**src/rtl/mult_div_ctrl.sv**
```systemverilog
// Mult/div sequencer: latches operands, pulses the selected unit, stalls the pipe and writes HI/LO.
// Optional WAIT-state abort is compiled in with `define MULT_DIV_TIMEOUT_EN.
module mult_div_ctrl #(
  parameter int DATA_WIDTH = 32,
  parameter int TIMEOUT    = 64,
  parameter int CNT_WIDTH  = 7
) (
  input  logic                      clk,
  input  logic                      rst,
  input  logic                      req_valid,
  input  logic [1:0]                req_op,
  input  logic [DATA_WIDTH-1:0]     operand_1,
  input  logic [DATA_WIDTH-1:0]     operand_2,
  input  logic                      flush,
  output logic                      mul_start,
  output logic                      div_start,
  output logic                      md_signed,
  output logic [DATA_WIDTH-1:0]     md_op_a,
  output logic [DATA_WIDTH-1:0]     md_op_b,
  input  logic                      mul_done,
  input  logic [2*DATA_WIDTH-1:0]   mul_result,
  input  logic                      div_done,
  input  logic [2*DATA_WIDTH-1:0]   div_result,
  output logic                      stall_request,
  output logic                      hilo_write_en,
  output logic [DATA_WIDTH-1:0]     hi_write_data,
  output logic [DATA_WIDTH-1:0]     lo_write_data,
  output logic                      busy,
  output logic                      timeout_err
);

  typedef enum logic [1:0] {
    S_IDLE  = 2'd0,
    S_WAIT  = 2'd1,
    S_DONE  = 2'd2,
    S_DRAIN = 2'd3
  } state_t;

  state_t                    state;
  logic                      sel_div;
  logic                      drain_done;
  logic                      sel_done;
  logic [2*DATA_WIDTH-1:0]   sel_result;
  logic                      div_by_zero;

  if (2**CNT_WIDTH <= TIMEOUT) begin : g_cnt_width_check
    $error("mult_div_ctrl: CNT_WIDTH too narrow for TIMEOUT");
  end

`ifdef MULT_DIV_TIMEOUT_EN
  logic [CNT_WIDTH-1:0] wait_cnt;
`else
  assign timeout_err = 1'b0;
`endif

  // Only the unit that was started may complete the operation.
  assign sel_done    = sel_div ? div_done   : mul_done;
  assign sel_result  = sel_div ? div_result : mul_result;
  assign div_by_zero = req_op[1] && (operand_2 == '0);

  assign busy          = (state != S_IDLE);
  assign stall_request = (state == S_IDLE && req_valid && !flush) ||
                         (state == S_WAIT) || (state == S_DRAIN);

  // NOTE: every register below uses <= so all of them update from the same pre-edge values.
  always_ff @(posedge clk or negedge rst) begin
    if (!rst) begin
      state         <= S_IDLE;
      sel_div       <= 1'b0;
      drain_done    <= 1'b0;
      mul_start     <= 1'b0;
      div_start     <= 1'b0;
      md_signed     <= 1'b0;
      md_op_a       <= '0;
      md_op_b       <= '0;
      hilo_write_en <= 1'b0;
      hi_write_data <= '0;
      lo_write_data <= '0;
`ifdef MULT_DIV_TIMEOUT_EN
      wait_cnt      <= '0;
      timeout_err   <= 1'b0;
`endif
    end else begin
      mul_start     <= 1'b0;
      div_start     <= 1'b0;
      hilo_write_en <= 1'b0;

      case (state)
        S_IDLE: begin
          if (req_valid && !flush) begin
            if (div_by_zero) begin
              state         <= S_DONE;
              hilo_write_en <= 1'b1;
              hi_write_data <= operand_1;
              lo_write_data <= '1;
            end else begin
              state     <= S_WAIT;
              md_op_a   <= operand_1;
              md_op_b   <= operand_2;
              md_signed <= ~req_op[0];
              sel_div   <= req_op[1];
              mul_start <= ~req_op[1];
              div_start <= req_op[1];
`ifdef MULT_DIV_TIMEOUT_EN
              wait_cnt  <= '0;
`endif
            end
          end
        end

        S_WAIT: begin
          if (flush) begin
            // A result landing with the flush is dropped but still ends the drain.
            state      <= S_DRAIN;
            drain_done <= sel_done;
          end else if (sel_done) begin
            state         <= S_DONE;
            hilo_write_en <= 1'b1;
            hi_write_data <= sel_result[2*DATA_WIDTH-1:DATA_WIDTH];
            lo_write_data <= sel_result[DATA_WIDTH-1:0];
          end
`ifdef MULT_DIV_TIMEOUT_EN
          else if (wait_cnt == CNT_WIDTH'(TIMEOUT - 1)) begin
            state       <= S_IDLE;
            timeout_err <= 1'b1;
          end else begin
            wait_cnt <= wait_cnt + 1'b1;
          end
`endif
        end

        S_DONE: begin
          state <= S_IDLE;
        end

        S_DRAIN: begin
          if (drain_done || sel_done) begin
            state      <= S_IDLE;
            drain_done <= 1'b0;
          end
        end

        default: state <= S_IDLE;
      endcase
    end
  end

endmodule

```
**config.mk**
```make
export PLATFORM = ihp-sg13g2
export DESIGN_NAME = mult_div_ctrl
export DESIGN_NICKNAME = d
export VERILOG_FILES = /design/src/rtl/mult_div_ctrl.sv
export SDC_FILE = /design/constraint.sdc
export NUM_CORES = 1
export LEC_CHECK = 0
export ABC_CLOCK_PERIOD_IN_PS = 2850
export BUFFER_PORTS_ARGS = -buffer_cell sg13g2_buf_2
export CORE_ASPECT_RATIO = 1.5
export CORE_MARGIN = 25
export CORE_UTILIZATION = 29
export CTS_CLUSTER_DIAMETER = 80
export DETAILED_ROUTE_END_ITERATION = 7
export GPL_ROUTABILITY_DRIVEN = 0
export PLACE_DENSITY = 0.61
export SLEW_MARGIN = 20
export SYNTH_ARGS = -nofsm -noshare
export SYNTH_HDL_FRONTEND = slang
export SYNTH_SLANG_ARGS = --single-unit
```
**constraint.sdc**
```tcl
create_clock -name clk -period 2.85 [get_ports clk]
set_input_delay 0.285 -clock clk [delete_from_list [all_inputs] [get_ports clk]]
set_output_delay 0.285 -clock clk [all_outputs]
set_load 0.01 [all_outputs]
```
==> results of run 1 <==
==> per-stage QoR <==
step | instances | setup WS (ns)
6_report | 1006 | 0.932
5_1_grt | 1006 | 0.699
4_1_cts | 1006 | 0.841
3_5_place_dp | 949 | 0.787
3_3_place_gp | 949 | 0.821
2_1_floorplan | 582 | 1.54
==> layer usage <==
metal / GRT usage / wire length [um]
Metal2: 0.172 / 18800
Metal3: 0.111 / 15500
Metal4: 0 / 133
Metal5: 0 / 0
==> path summary, 6_finish.rpt <==
check	to	cells past startpoint	from
max in group asynchronous	lo_write_data[25]	4	rst
worst min-delay path	md_op_b[26]	2	operand_2[26]
worst max register to register	md_op_a[27]	6	state[1]
worst min register to register	hi_write_data[21]	1	hi_write_data[21]
worst max-delay path	md_op_a[27]	6	state[1]
min in group asynchronous	lo_write_data[4]	2	rst
==> cell usage after synthesis <==
cell type	count
nand3_1	34
a21oi_1	68
a22oi_1	1
buf_2	1
nor3_1	1
nand3b_1	1
buf_16	7
inv_1	4
nor4_2	2
buf_8	2
a21o_1	2
nand4_1	1
buf_4	9
nor2b_1	34
nor2_1	39
nor4_1	5
o21ai_1	5
nand2_1	35
dfrbpq_1	136
tielo	1
buf_1	27
mux2_1	130
nand2b_1	34
and2_1	2
or2_1	1
==> cell families after synthesis <==
| kind of cell | Yosys count | share of synthesized area |
|---|---|---|
| compound gates | 76 | 0.0579 |
| buf+inv | 50 | 0.0598 |
| flops | 136 | 0.552 |
| mux | 130 | 0.195 |
| other cells | 1 | 0.000601 |
| simple gates | 189 | 0.134 |
==> power groups by stage <==
stage / Sequential [mW] / Clock [mW] / Combinational [mW]
finish: 4.00 / 2.36 / 2.63
global route: 4.08 / 2.49 / 2.89
CTS: 4.01 / 2.39 / 2.68
detailed placement: 4.02 / 0 / 2.68
global placement: 4.02 / 0 / 2.66
floorplan: 4.12 / 0 / 1.40
==> state kept, by name, indices dropped and copies added (netlist names) <==
name,flops
hilo_write_en,1
div_start,1
lo_write_data,32
md_signed,1
md_op_a,32
mul_start,1
sel_div,1
state,2
md_op_b,32
hi_write_data,32
drain_done,1
==> worst register-to-register path: stages (launching register included) <==
cell	delay, ns
dfrbpq_1	0.22
or2_1	0.16
nand3b_1	0.17
nor2_1	0.45
buf_1	0.31
buf_1	0.27
mux2_1	0.22
==> final cells by class <==
type	instances	share of cell area
clock buffers	49	0.0909
flip-flops and latches	136	0.403
tie cells	1	0.000439
repair buffers	413	0.219
inverters	4	0.00132
clock inverters	8	0.00263
multi-input cells	395	0.283
==> flow_summary_export.csv, run 1 <==
group,metric,value,unit
run_status,status,"finished with violations",
run_status,violations,"fanout limit",
timing,rsz0062_at_grt,"false",
placed_design,place_area,0.0150,mm^2
timing,hold_violations,0,
floorplan,start_util,0.296,
finish,regArea,0.00666,mm^2
global_routing,grt_max_degree,17,
cts,tritoncts,"built",
finish,multi_input_area,0.00468,mm^2
global_routing,grt_overflow,0,
drt,postRouteAntennaNets,0,
setup_path,crit_arrival,2.16,ns
setup_path,cpMostUsedCell,"buf_1",
setup_path,critical_path_required,3.09,ns
power_and_ir_drop,clkPwrFrac,0.262,
drt,totalWireLength,34500,um
cts,cts_setup_buffers,0,
cts,cts_max_path_buffers,3,
min_path,min_path_type,"primary input to flip-flop",
setup_path,end_kind,"flip-flop",
cts,hold_buffers,0,
power_and_ir_drop,peakVddDrop,0.00462,V
drt,viasPerCell,5.48,
power_and_ir_drop,leakage,1630,nW
drt,drtPass1Iterations,6,
setup_path,crit_type,"flip-flop to flip-flop",
cts,cts-buffers-inserted,49,
floorplan,die_h,300,um
setup_path,critical_path_buf_inv_count,2,
drt,vias,5514,
global_routing,grt_first_pass_wirelength,48200,um
cts,htree_levels,5,
floorplan,ios,335,
setup_path,crit_family,"simple AND/OR/NAND/NOR gates",
power_and_ir_drop,combPwrFrac,0.293,
floorplan,taps,0,
setup_path,r2r_slack,0.93,ns
setup_path,path_max_fanout,8,
cts,clock-sinks,136,
yosys,syn_nets,782,
finish,area_growth,37.1,%
floorplan,core,0.0408,mm^2
yosys,yosysTopAreaCellShare,0.552,
finish,num_antenna_cells,0,
finish,final_cell_mix,"buf_2, dfrbpq_1, mux2_1",
power_and_ir_drop,swShare,0.252,
cts,clkTransAtPathRegs,0.03,ns
drt,first_iter_violations,208,
floorplan,rows,65,
global_routing,grt_pass1_vias,5886,
timing,clock-skew-final,0.00395,ns
timing,drv_fanout,1,
placed_design,dp_hpwl,29000,um
cts,clk_latency,0.36,ns
drt,routedWlPerCell,34.3,um
job,drv_cap,0,
setup_path,crit_chain,"or2_1 > nand3b_1 > nor2_1 > buf_1 > buf_1 > mux2_1",
timing,setup_viol_count_final,0,
yosys,synth_top_area_cell,"dfrbpq_1",
yosys,ys_top_cells_by_area,"dfrbpq_1, mux2_1, a21oi_1, buf_16, nand2b_1",
setup_path,cp_slowest_cell,"nor2_1",
global_routing,track_usage,0.0690,
drt,drc_errors,0,
timing,max_slew.worst_pin.slew,0.526,ns
yosys,synth_cells,582,
placed_design,numPortBuffers,333,
setup_path,cp-start-kind,"flip-flop",
setup_path,critPathMaxStageDelay,0.45,ns
cts,cts_root_buffer,"buf_8",
timing,relSlewSlack,0.790,
yosys,yosysWarnings,1,
yosys,avgSynthCellArea,20.7,um^2
power_and_ir_drop,switching_power,2.26,mW
finish,fin_area,0.0165,mm^2
yosys,synth_area,0.0121,mm^2
timing,post-route-period-util,0.673,
power_and_ir_drop,powerDensity,543,mW/mm^2
yosys,ys_seq_area_frac,0.552,
finish,drive_gt1_frac,0.390,
timing,drv_slew,0,
floorplan,die_x,217,um
timing,whs,0.118,ns
yosys,synth-seq-cells,136,
finish,fillerInstances,2540,
timing,tns,0,ns
cts,cts_resized,0,
global_routing,antenna_found_initial,0,
power_and_ir_drop,p_total,8.98,mW
yosys,synth.distinct_cells,25,
power_and_ir_drop,internal_power,6.72,mW
finish,fin_nets,1200,
finish,layout_commonest_cell,"buf_2",
power_and_ir_drop,power.share.sequential,0.445,
finish,fin_util,0.405,
floorplan,dieArea,0.0649,mm^2
timing,fmax,0.521,GHz
timing,min_period,1.92,ns
Note: power is estimated with default switching activity, not from simulation.
==> run 2: changes to the inputs <==
ABC_CLOCK_PERIOD_IN_PS = 1800   (was 2850)
clock period = 1.8 ns   (was 2.85 ns; I/O delays follow)
==> run 2 against run 1 <==
  * Clock skew increased by 0.00090 ns
  * Critical path type is now primary input to flip-flop
  * Combinational power grew 65%
  * The flow still finishes with violations (fanout limit)
  * Largest cell class unchanged
  * Non-clock buffer count grew 77
==> flow_summary_export.csv, run 2 (same netlist as run 1, synthesis figures left out) <==
group,metric,value,unit
run_status,status,"finished with violations",
run_status,violations,"fanout limit",
floorplan,start_util,0.296,
setup_path,end_kind,"flip-flop",
timing,post-route-period-util,0.908,
drt,routedWlPerCell,33.1,um
timing,hold_violations,0,
floorplan,die_x,217,um
timing,drv_fanout,1,
drt,vias,5901,
finish,regArea,0.00666,mm^2
setup_path,crit_arrival,1.89,ns
global_routing,antenna_found_initial,1,
floorplan,rows,65,
setup_path,critical_path_required,2.05,ns
timing,rsz0062_at_grt,"false",
timing,layout_setup_ws,0.166,ns
cts,htree_levels,5,
global_routing,grt_max_degree,17,
finish,fin_nets,1277,
drt,totalWireLength,35900,um
power_and_ir_drop,leakage,1590,nW
cts,cts_root_buffer,"buf_8",
timing,drv_slew,0,
cts,clock-sinks,136,
cts,cts-buffers-inserted,49,
finish,layout_commonest_cell,"buf_2",
setup_path,cp-start-kind,"primary input",
global_routing,grt_first_pass_wirelength,50800,um
setup_path,crit_type,"primary input to flip-flop",
global_routing,grt_pass1_vias,6351,
floorplan,dieArea,0.0649,mm^2
min_path,min_path_type,"primary input to flip-flop",
job,drv_cap,0,
timing,setup_viol_count_final,0,
global_routing,grt_overflow,0,
setup_path,path_max_fanout,8,
timing,max_slew.worst_pin.slew,0.328,ns
timing,fmax,0.612,GHz
drt,first_iter_violations,293,
cts,clkTransAtPathRegs,0.02,ns
floorplan,die_h,300,um
cts,tritoncts,"built",
finish,final_cell_mix,"buf_2, dfrbpq_1, mux2_1",
finish,fin_util,0.435,
finish,multi_input_area,0.00468,mm^2
drt,viasPerCell,5.44,
drt,drc_errors,0,
drt,drtPass1Iterations,4,
timing,min_period,1.63,ns
cts,cts_max_path_buffers,3,
cts,clk_latency,0.37,ns
global_routing,track_usage,0.0722,
timing,relSlewSlack,0.869,
finish,area_growth,47.1,%
finish,drive_gt1_frac,0.369,
drt,postRouteAntennaNets,0,
power_and_ir_drop,powerDensity,812,mW/mm^2
timing,tns,0,ns
timing,clock-skew-final,0.00485,ns
power_and_ir_drop,peakVddDrop,0.00860,V
placed_design,dp_hpwl,29400,um
floorplan,core,0.0408,mm^2
placed_design,dp_slack,0.106,ns
floorplan,ios,335,
placed_design,numPortBuffers,333,
finish,fillerInstances,2412,
floorplan,taps,0,
run 2: cell count changes in the layout (fill, tap and decap cells not counted):
cell and change:
antennanp +1, buf_1 +3, buf_2 +4, buf_4 +3, buf_8 +1, dlygate4sd3_1 +66
run 2: power by group:
group	switching (mW)	total, mW	internal, mW
Combinational	2.10	4.34	2.24
Clock	1.10	3.75	2.64
Sequential	0.451	6.33	5.88
Total	3.65	14.4	10.8
run 2: metrics by stage:
stage	hold WS [ns]	power, mW	cells	instance area, um^2
after floorplan	0.236	8.74	582	12100
after global placement	0.308	10.6	960	15100
after detailed placement	0.309	10.7	960	15100
after CTS	0.00171	14.6	1074	17600
after global routing	0.0397	15.2	1084	17800
final	0.0508	14.4	1084	17800
run 2: layout make-up:
class,instances,area share
inverters,4,0.00123
repair buffers,490,0.272
flip-flops and latches,136,0.375
clock buffers,49,0.0847
diodes,1,0.000307
multi-input cells,395,0.263
clock inverters,8,0.00245
tie cells,1,0.000409
run 2: path summary, 6_finish.rpt:
path,cells after the start,start,slack (ns),to
min reg2reg,1,md_op_b[13],0.31,md_op_b[13]
min,3,req_valid,0.05,mul_start
max in group asynchronous,4,rst,1.08,md_op_a[12]
max,9,operand_2[30],0.17,lo_write_data[2]
min in group asynchronous,2,rst,0.21,lo_write_data[2]
max reg2reg,8,sel_div,0.32,hi_write_data[19]
run 2: critical path, stage by stage:
cell	delay, ns
dlygate4sd3_1	0.37
buf_2	0.09
nor4_2	0.15
nand4_1	0.18
nor4_2	0.24
o21ai_1	0.16
buf_2	0.14
buf_1	0.19
mux2_1	0.18
run 2: repair_timing:
| action | in CTS | in global routing |
|---|---|---|
| setup buffers | 0 | 0 |
| resized for setup | 0 | 0 |
| hold buffers | 57 | 9 |
| hold endpoints to repair | 58 | 9 |
run 2: per-layer routing:
layer   GRT usage  wire length [um]  up-vias
Metal1          -                 -     3108
Metal2      0.178             19300     2719
Metal3      0.115             15900       74
Metal4    0.00210               721        0
Metal5          0                 0        -
==> run 3: changes to the inputs <==
CORE_ASPECT_RATIO = 1.2   (was 1.5)
CTS_CLUSTER_DIAMETER = unset   (was 80)
SETUP_SLACK_MARGIN = 0.4   (was unset)
==> run 3 against run 2 <==
  * The flow still finishes with violations (fanout limit)
  * Sequential share of layout area increased by 0.19 points
  * First-iteration DRC count decreased by 26%
  * Critical endpoint is now md_op_b[23]
  * Power decreased by 0.13%
  * Die area decreased by 0.52%
  * Via count decreased by 0.20%
  * Sequential cell count unchanged
  * Setup slack improved by 0.27 ns
  * Routed wire length decreased by 1.2%
  * Register-to-register slack improved by 0.12 ns
  * Non-clock buffer count decreased by 10
  * Critical path depth decreased by 3
  * Cell count decreased by 1.0%
==> flow_summary_export.csv, run 3 (same netlist as run 1, synthesis figures left out) <==
group,metric,value,unit
finish,final_cell_mix,"buf_2, dfrbpq_1, mux2_1",
timing,drv_fanout,1,
power_and_ir_drop,clkPwrFrac,0.259,
floorplan,dieArea,0.0646,mm^2
finish,fin_area,0.0177,mm^2
power_and_ir_drop,power.share.sequential,0.441,
timing,relSlewSlack,0.908,
power_and_ir_drop,p_total,14.4,mW
timing,drv_slew,0,
floorplan,start_util,0.296,
run_status,violations,"fanout limit",
power_and_ir_drop,internal_power,10.8,mW
cts,cts_max_path_buffers,3,
cts,clk_latency,0.36,ns
cts,clock-sinks,136,
placed_design,numPortBuffers,333,
power_and_ir_drop,peakVddDrop,0.00845,V
floorplan,rows,58,
cts,tritoncts,"built",
timing,fmax,0.735,GHz
cts,htree_levels,5,
global_routing,grt_max_degree,17,
finish,area_growth,46.3,%
drt,routed-wl-metal3,17000,um
setup_path,critical_path_required,2.04,ns
run_status,status,"finished with violations",
setup_path,crit_type,"flip-flop to flip-flop",
setup_path,end_kind,"flip-flop",
setup_path,startpoint,"state[1]",
setup_path,path_max_fanout,8,
global_routing,grt_overflow,0,
job,drv_cap,0,
timing,clock-skew-final,0.00373,ns
drt,viasPerCell,5.49,
timing,setup_viol_count_final,0,
cts,cts-buffers-inserted,49,
drt,totalWireLength,35500,um
drt,routedWlPerCell,33.1,um
finish,drive_gt1_frac,0.392,
global_routing,grt_first_pass_wirelength,49300,um
global_routing,antenna_found_initial,0,
timing,max_slew.worst_pin.slew,0.232,ns
finish,num_antenna_cells,0,
drt,first_iter_violations,216,
finish,fin_nets,1267,
placed_design,place_area,0.0151,mm^2
timing,whs,0.0248,ns
placed_design,dp_cells,955,
drt,drc_errors,0,
power_and_ir_drop,powerDensity,815,mW/mm^2
floorplan,taps,0,
global_routing,grt_pass1_vias,6399,
cts,clkTransAtPathRegs,0.03,ns
setup_path,r2r_start,"state[1]",
power_and_ir_drop,switching_power,3.63,mW
min_path,min_path_type,"primary input to flip-flop",
floorplan,ios,335,
floorplan,core,0.0407,mm^2
drt,drtPass1Iterations,4,
setup_path,cp-start-kind,"flip-flop",
finish,layout_commonest_cell,"buf_2",
power_and_ir_drop,leakage,1590,nW
global_routing,track_usage,0.0704,
setup_path,endpoint,"md_op_b[23]",
setup_path,rr_endpoint,"md_op_b[23]",
power_and_ir_drop,swShare,0.252,
timing,post-route-period-util,0.756,
timing,hold_violations,0,
drt,wl_metal2,17800,um
finish,instances_no_fill,1073,
timing,rsz0062_at_grt,"true",
floorplan,die_x,236,um
setup_path,ff2ff_path_depth,6,
drt,metal4_wirelength,612,um
floorplan,die_h,273,um
drt,vias,5889,
drt,postRouteAntennaNets,0,
setup_path,r2r_slack,0.44,ns
cts,cts_root_buffer,"buf_8",
placed_design,dp_hpwl,29100,um
timing,min_period,1.36,ns
timing,tns,0,ns
power_and_ir_drop,combPwrFrac,0.300,
setup_path,crit_arrival,1.60,ns
run 3: changes by cell type in the layout (fill, tap and decap cells not counted), sizes merged:
cell	change
antennanp	-1
buf	-3
dlygate4sd3	-7
run 3: worst min-delay path by stage:
stage / startpoint / to / slack, ns / depth (start not counted)
after floorplan: req_op[1] / mul_start / 0.24 / 1
after global placement: drain_done / drain_done / 0.31 / 2
after detailed placement: md_op_b[14] / md_op_b[14] / 0.31 / 1
after CTS: operand_1[16] / md_op_a[16] / 0.0004 / 2
after global routing: operand_1[1] / md_op_a[1] / 0.001 / 2
final: operand_1[17] / md_op_a[17] / 0.02 / 2
run 3: worst max-delay path, cell delays in order, from the launching register on:
cell,delay (ns)
dfrbpq_1,0.23
or2_1,0.18
nand3b_1,0.19
nor2_2,0.18
buf_2,0.16
buf_4,0.14
mux2_1,0.17
run 3: per-layer routing:
layer	global-route usage	up-vias	part of all wire
Metal2	0.162	2738	0.50
Metal3	0.121	60	0.48
Metal1	-	3091	-
Metal4	0.00232	0	0.017
Metal5	0	-	0
run 3: final cells by class:
cell class                 instances  area (um^2)
timing repair buffer             480         4740
sequential                       136         6660
tie                                1         7.26
fill                            2416        23100
multi-input combinational        395         4680
clock inverter                     8         43.5
clock buffer                      49         1500
inverter                           4         21.8
run 3: power by group through the flow:
stage	clock (mW)	combinational [mW]	sequential [mW]
global route	3.94	4.72	6.46
detailed placement	0	4.24	6.36
CTS	3.78	4.32	6.36
global placement	0	4.22	6.34
finish	3.74	4.32	6.34
floorplan	0	2.22	6.53
run 3: repair_timing:
| item | CTS | global route |
|---|---|---|
| hold buffers | 52 | 7 |
| endpoints found under the setup margin | 59 | 81 |
| resized for setup | 3 | 15 |
| endpoints found under the hold margin | 53 | 7 |
| pin swaps | 0 | 2 |
| setup buffers | 0 | 2 |
run 3: stage by stage:
stage | util | setup slack, ns
2_1_floorplan | - | 0.591
3_3_place_gp | 0.371 | 0.182
3_5_place_dp | 0.371 | 0.0488
4_1_cts | 0.430 | 0.404
5_1_grt | 0.434 | 0.354
6_report | 0.434 | 0.439
